<file path="config.mk">
export PLATFORM = asap7
export DESIGN_NAME = dlfloat_mac_seq
export DESIGN_NICKNAME = d
export VERILOG_FILES = /design/src/rtl/dlfloat_pkg.sv /design/src/rtl/dlfloat_mac_seq.sv
export SDC_FILE = /design/constraint.sdc
export NUM_CORES = 1
export LEC_CHECK = 0
export BUFFER_PORTS_ARGS = -buffer_cell BUFx2_ASAP7_75t_R
export CORE_UTILIZATION = 55
export CORNER = TC
export DETAILED_ROUTE_END_ITERATION = 16
export GPL_TIMING_DRIVEN = 0
export PLACE_DENSITY = 0.88
export SLEW_MARGIN = 20
export SYNTH_ARGS = -nofsm -noshare
export SYNTH_HDL_FRONTEND = slang
export SYNTH_SLANG_ARGS = --single-unit
export TNS_END_PERCENT = 1
</file>
<file path="constraint.sdc">
# times in ps, capacitances in fF
create_clock -name clk -period 940 [get_ports clk]
set_input_delay 188 -clock clk [delete_from_list [all_inputs] [get_ports clk]]
set_output_delay 188 -clock clk [all_outputs]
set_load 1 [all_outputs]
</file>
<file path="src/rtl/dlfloat_pkg.sv">
// Shared DLFloat16 constants and the operand-sequencer state encoding.
// Format: 1 sign bit, 6 exponent bits (bias 31), 9 mantissa bits.
package dlfloat_pkg;

  localparam logic [15:0] DLF_NAN  = 16'hFFFF;
  localparam logic [15:0] DLF_ZERO = 16'h0000;
  localparam logic [15:0] DLF_ONE  = 16'h3E00;
  localparam int          DLF_EXP_BIAS = 31;

  typedef enum logic [2:0] {
    ST_IDLE  = 3'd0,
    ST_FEED  = 3'd1,
    ST_WAIT  = 3'd2,
    ST_DRAIN = 3'd3,
    ST_HOLD  = 3'd4
  } seq_state_e;

  function automatic logic is_nan(input logic [15:0] x);
    return x == DLF_NAN;
  endfunction

endpackage

</file>
<file path="src/rtl/dlfloat_mac_seq.sv">
// Operand sequencer for the DLFloat16 MAC: paces operand issue to the MAC
// feedback loop, clears the accumulator between vectors and returns the result.
module dlfloat_mac_seq
  import dlfloat_pkg::*;
#(
  parameter int MAC_LAT   = 4,
  parameter int ISSUE_GAP = 2,
  parameter int CNT_W     = 8
) (
  input  logic             clk,
  input  logic             rst,
  input  logic [15:0]      in_a,
  input  logic [15:0]      in_b,
  input  logic             in_last,
  input  logic             in_valid,
  output logic             in_ready,
  output logic [15:0]      mac_a,
  output logic [15:0]      mac_b,
  output logic             mac_clr,
  input  logic [15:0]      mac_c,
  output logic [15:0]      res_data,
  output logic [CNT_W-1:0] res_count,
  output logic             res_nan,
  output logic             res_valid,
  input  logic             res_ready
);

  localparam logic [3:0]       DRAIN_INIT = 4'(MAC_LAT);
  localparam logic [3:0]       GAP_INIT   = 4'(ISSUE_GAP - 1);
  localparam logic [CNT_W-1:0] CNT_MAX    = '1;

  seq_state_e       state;
  seq_state_e       accept_state;
  logic [3:0]       gap_cnt;
  logic [3:0]       drain_cnt;
  logic [CNT_W-1:0] elem_cnt;
  logic             nan_flag;
  logic             accept;
  logic             in_nan;

  // NOTE: in_ready is masked by rst so no pair can be accepted while reset is held.
  assign in_ready = ~rst & ((state == ST_IDLE) || (state == ST_FEED));
  assign accept   = in_valid & in_ready;
  assign in_nan   = is_nan(in_a) | is_nan(in_b);

  always_comb begin
    accept_state = ST_FEED;
    if (in_last)            accept_state = ST_DRAIN;
    else if (ISSUE_GAP > 1) accept_state = ST_WAIT;
  end

  always_ff @(posedge clk or posedge rst) begin
    if (rst) begin
      state     <= ST_IDLE;
      mac_a     <= DLF_ZERO;
      mac_b     <= DLF_ZERO;
      mac_clr   <= 1'b1;
      gap_cnt   <= '0;
      drain_cnt <= '0;
      elem_cnt  <= '0;
      nan_flag  <= 1'b0;
      res_data  <= DLF_ZERO;
      res_count <= '0;
      res_nan   <= 1'b0;
      res_valid <= 1'b0;
    end else begin
      // NOTE: non-blocking throughout; these defaults issue a zero product
      // (additive identity) unless a later assignment in this block wins.
      mac_a <= DLF_ZERO;
      mac_b <= DLF_ZERO;
      if (accept) begin
        mac_a     <= in_a;
        mac_b     <= in_b;
        mac_clr   <= 1'b0;
        gap_cnt   <= GAP_INIT;
        drain_cnt <= DRAIN_INIT;
        state     <= accept_state;
      end
      case (state)
        ST_IDLE: begin
          if (accept) begin
            elem_cnt <= CNT_W'(1);
            nan_flag <= in_nan;
          end else begin
            mac_clr  <= 1'b1;
            elem_cnt <= '0;
            nan_flag <= 1'b0;
          end
        end
        ST_FEED: begin
          if (accept) begin
            elem_cnt <= (elem_cnt == CNT_MAX) ? elem_cnt : elem_cnt + 1'b1;
            nan_flag <= nan_flag | in_nan;
          end
        end
        ST_WAIT: begin
          if (gap_cnt <= 4'd1) state <= ST_FEED;
          else                 gap_cnt <= gap_cnt - 1'b1;
        end
        ST_DRAIN: begin
          if (drain_cnt <= 4'd1) begin
            res_data  <= mac_c;
            res_count <= elem_cnt;
            res_nan   <= nan_flag | is_nan(mac_c);
            res_valid <= 1'b1;
            state     <= ST_HOLD;
          end else begin
            drain_cnt <= drain_cnt - 1'b1;
          end
        end
        ST_HOLD: begin
          if (res_ready) begin
            res_valid <= 1'b0;
            mac_clr   <= 1'b1;
            state     <= ST_IDLE;
          end
        end
        default: state <= ST_IDLE;
      endcase
    end
  end

endmodule

</file>
== After elaboration in Yosys (flattened, before gate mapping) ==
Cells that the tools add are included.

* Word-level logic and storage cells: 72
* Register bits: 79
* Output and inout port bits: 60

* Multiplexer cells: 28
* Add/subtract/negate cells: 3
* Equal/unequal tests: 12
* $lt $le $gt $ge: 2
* Reductions and logical operators: 9
* Bitwise operators: 6

{| class="wikitable"
|+ Operators with widths
! kind !! count
|-
| equality test 16 bit, second input constant || 3
|-
| two-way mux 16 bit || 2
|-
| two-way mux 4 bit || 6
|-
| two-way mux 8 bit || 2
|-
| case mux 8 bit (2 select lines) || 1
|-
| two-way mux 3 bit || 4
|-
| case mux 3 bit (4 select lines) || 1
|-
| two-way mux 1 bit || 9
|-
| adder 8 x 1 -> 8 bit, second input constant || 1
|-
| equality test 8 bit, second input constant || 1
|-
| <= comparator 4 x 1 -> 1 bit, second input constant || 2
|-
| != test 2 bit, second input constant || 4
|-
| subtractor 4 x 1 -> 4 bit, second input constant || 2
|-
| equality test 3 x 2 -> 1 bit, second input constant || 2
|-
| case mux 1 bit (2 select lines) || 3
|-
| AND reduction 3 bit || 2
|-
| AND reduction 2 bit || 2
|-
| nonzero test 2 bit || 2
|-
| equality test 3 x 1 -> 1 bit, second input constant || 1
|-
| equality test 3 bit, second input constant || 1
|-
| zero test 3 bit || 1
|-
| OR 1 bit || 3
|-
| bitwise AND 1 bit || 2
|-
| OR reduction 2 bit || 1
|-
| 2 further kinds || 2
|}

== Logic depth before layout (Yosys ltp) ==
* Depth after elaboration: 7
* Gate-level depth with buffers: 7

== Worst setup path before layout ==
Ideal clock, no wire load.

* Path kind: input-to-reg
* Start point: input rst
* End point: register mac_a[10]
* Data required time: 921.2 ps
* Stages: 6
* Data arrival time: 612.5 ps
* Path slack: 308.7 ps
* Library setup time: 18.8 ps
* Path through: INVx1 AND4x1 BUFx6f BUFx2 BUFx2 AND2x2

* Word-level cells in the longest chain between the ends: 4

{| class="wikitable"
|+ RTL lines
! element !! line !! text
|-
| from (decl) || dlfloat_mac_seq.sv:11 || <nowiki>input logic rst,</nowiki>
|-
| NOT 1 bit || dlfloat_mac_seq.sv:42 || <nowiki>assign in_ready = ~rst & ((state == ST_IDLE) || (state == ST_FEED));</nowiki>
|-
| bitwise AND 1 bit || dlfloat_mac_seq.sv:42 ||
|-
| bitwise AND 1 bit || dlfloat_mac_seq.sv:43 || <nowiki>assign accept = in_valid & in_ready;</nowiki>
|-
| two-way mux 16 bit || dlfloat_mac_seq.sv:71 || <nowiki>if (accept) begin</nowiki>
|-
| to (signal assigned) || dlfloat_mac_seq.sv:72 || <nowiki>mac_a <= in_a;</nowiki>
|-
| to (decl) || dlfloat_mac_seq.sv:17 || <nowiki>output logic [15:0] mac_a,</nowiki>
|}

No other way between the ends.
A chain may end at the register's enable or synchronous reset.

== Final worst setup path ==
* Start point: input rst
* End point: output in_ready

* Word-level cells in the longest chain between the ends: 2

{| class="wikitable"
|+ RTL lines
! element !! line !! text
|-
| NOT 1 bit || dlfloat_mac_seq.sv:42 ||
|-
| bitwise AND 1 bit || dlfloat_mac_seq.sv:42 ||
|-
| to (decl) || dlfloat_mac_seq.sv:16 || <nowiki>output logic in_ready,</nowiki>
|}

No other way between the ends.

==> results.yml <==
clocking:
  path_clk_slew_ps: 45
  cts_sinks: 79
  cts_tree: "done"
  cts_hold_buf: 0
  clk_latency_ps: 67
  ctsResizeCount: 0
  h-tree-depth: 3
  cts_buffer_depth: 2
  post-cts-setup-buffers: 0
  cts_buffers: 9
  root_buffer: "BUFx2"
logic_synthesis:
  synth_compound_area_frac: 0.153
  synthAdderAreaFrac: 0
  synth.area.top_cells: "DFFASRHQNx1 58%, INVx1 6.8%, AND2x2 6.6%, OA21x2 5.5%, AO21x1 4.7%"
  synth_area_leader_cell: "DFFASRHQNx1"
  ys.warnings.count: 1
  synth_comb_area_leader: "simple AND/OR/NAND/NOR gates"
  synth-xor-area-share: 0.00620
  yosysSeqAreaShare: 0.579
  yosys.area_share.simple: 0.173
  synth-async-reset-ratio: 1.00
  postSynthCellCount: 351
  synth_area_sq_um: 51.7
  synth_ff_type: "DFFASRHQNx1"
  synth.distinct_cells: 30
  synthDominantCellAreaShare: 0.579
  avgSynthCellArea_sq_um: 0.147
  synth-seq-cells: 79
die:
  num_io_pins: 113
  start_util: 0.566
  core-area_sq_um: 91.3
  fp.dieW_um: 11.7
  die_h_um: 11.7
  placementRows: 35
  dieArea_sq_um: 137
drt:
  vias_per_cell: 6.14
  m4WireLength_um: 122
  dr.first_iter.drc_count: 137
  wl_um: 992
  wl_m3_um: 484
  first_pass_iters: 4
  vias: 3865
  drt-m2-wl_um: 312
  wl_per_cell_um: 1.58
  ant_nets: 0
  detail_route.drc_violations: 0
critical_path:
  path_depth: 3
  slowest_delay_ps: 23
  path_max_fanout: 2
  cp_top_family: "buffers and inverters"
  slowest_stage: "BUFx2"
  cp-start-kind: "primary input"
  crit_path_frequent_cell: "BUFx2"
  worstRegToRegCells: 5
  cp_cell_sequence: "BUFx2 -> NOR2x1 -> BUFx2"
  crit_path_end_kind: "output pin"
  crit_arrival_ps: 247
  critPathRequiredTime_ps: 752
  critPathKind: "primary input to output pin"
  cp_num_buf_inv: 2
status:
  status: "complete, no violations"
global_route:
  grt-busiest-layer: "M2"
  grt_pass1_vias: 3628
  m3_usage: 0.182
  grt_use_total: 0.0918
  grt_remaining_overflow: 0
  grt_pass1_wl_um: 1650
  grt_max_degree: 39
  grt_util_m2: 0.199
  m4_usage: 0.0306
pwr:
  p_leak_nw: 45.7
  pwr-share-clk: 0.160
  power_density_nw_per_um2: 4900
  internal-power_uw: 208
  power_frac_seq: 0.385
  p_sw_uw: 123
  ir_drop_mv: 1.84
  comb_power_share: 0.455
  swShare: 0.371
placed_design:
  post_dp_cell_area_sq_um: 66.0
  gp_congestion: 0.537
  post-place-ws_ps: 492
  io_buffers: 112
  dp_hpwl_um: 796
timing:
  finalSetupTns_ps: 0
  rsz0062_at_grt: "no"
  setup_slack_ps: 505
  finalSetupViolCount: 0
  slew_headroom: 0.803
  fin_worst_skew_ps: 7.50
  fmax_mhz: 2300
  maxSlewViolCount: 0
  worst_pin_slew_ps: 63.2
  period_needed_ps: 435
  hold_viol_final: 0
  fin_crit_sh: 0.463
hold_path:
  min_path_cells: 1
  worst_hold_path_type: "flip-flop to flip-flop"
cells_and_area:
  nFillCells: 433
  area_delta_synth_final_pct: 30.2
  antennaDiodeCount: 0
  drive_above_1_share: 0.401
  final-seq-area_sq_um: 29.9
  fin_area_sq_um: 67.4
  multi_input_area_sq_um: 17.2
  nets: 607
  fin_util: 0.738
run:
  drv_cap: 0
-- worst paths after layout --
kind	startpoint	endpoint	slack [ps]
setup / recovery	rst	in_ready	505
hold / removal	res_valid	res_valid	58
setup reg to reg	elem_cnt[0]	elem_cnt[3]	648
hold reg to reg	res_valid	res_valid	58
max in group asynchronous	rst	mac_b[4]	720
min in group asynchronous	rst	elem_cnt[0]	121
-- power by group through the flow --
stage	registers (mW)	clock network (mW)	logic, mW
CTS	0.127	0.0535	0.151
global route	0.128	0.0570	0.159
finish	0.127	0.0529	0.150
floorplan	0.129	0	0.110
global placement	0.130	0	0.147
detailed placement	0.130	0	0.150
-- logic make-up (layout without fill, tap and decap cells) --
group | Yosys count | count (layout)
flops | 79 | 79
buf+inv | 94 | 224
compound gates | 77 | 77
xor+xnor | 2 | 2
other cells | 1 | 79
simple gates | 98 | 98
-- worst reg2reg max path, stage delays in order (launching register included) --
cell	delay, ps
DFFASRHQNx1	86
OR4x1	56
OR4x1	54
OA211x2	45
AND4x1	23
AO21x2	25
-- layer usage --
layer / share of wire / up-vias
M7: 0 / -
M6: 0 / 0
M5: 0.074 / 0
M4: 0.12 / 80
M3: 0.49 / 307
M2: 0.31 / 2029
M1: - / 1449
-- state kept, by name, summed over array words and instances, names as in the netlist --
register / count
drain_cnt: 4
elem_cnt: 8
gap_cnt: 4
mac_a: 16
mac_b: 16
mac_clr: 1
nan_flag: 1
res_count: 8
res_data: 16
res_nan: 1
res_valid: 1
state: 3
-- per-stage QoR --
stage / instances / power (mW) / hold slack (ps)
final: 629 / 0.330 / 57.6
after global routing: 629 / 0.344 / 59.6
after CTS: 629 / 0.331 / 57.7
after detailed placement: 613 / 0.280 / 60.1
after global placement: 611 / 0.277 / 59.2
after floorplan: 429 / 0.239 / 56.1
-- layout make-up --
class | instances | area share
Tie cell | 79 | 0.0513
Multi-Input combinational cell | 177 | 0.255
Clock inverter | 7 | 0.0104
Sequential cell | 79 | 0.444
Timing Repair Buffer | 114 | 0.131
Clock buffer | 9 | 0.00974
Buffer | 14 | 0.0162
Tap cell | 70 | 0.0303
Inverter | 80 | 0.0524
-- synth_stat cells (all sizes together), types with 2 or more instances --
cell       number
AO21           32
DFFASRHQN      79
AND2           39
AND5            4
OA211           2
NOR2            7
AND4           10
AO221           3
OA21           28
OR3            11
OAI21           2
OR4             2
NAND2           8
INV            80
AND3           14
OR2             2
AO32            5
BUF            14
-- placed cells by master (no fill, tap or decap), types with 2 or more instances in the layout --
cell type and count:
OR2x2 2, BUFx2 134, INVx1 79, AND2x2 39
AO21x2 4, OR3x1 11, OA211x2 2, TIEHIx1 79
OA21x2 28, BUFx16f 2, AO21x1 28, NOR2x1 7
AND3x1 14, NAND2x1 8, OR4x1 2, INVx6 3
AO221x1 2, OAI21x1 2, AND4x1 10, INVx4 4
DFFASRHQNx1 79, AND5x1 4, AO32x1 5
(Power assumes the default switching activity.)
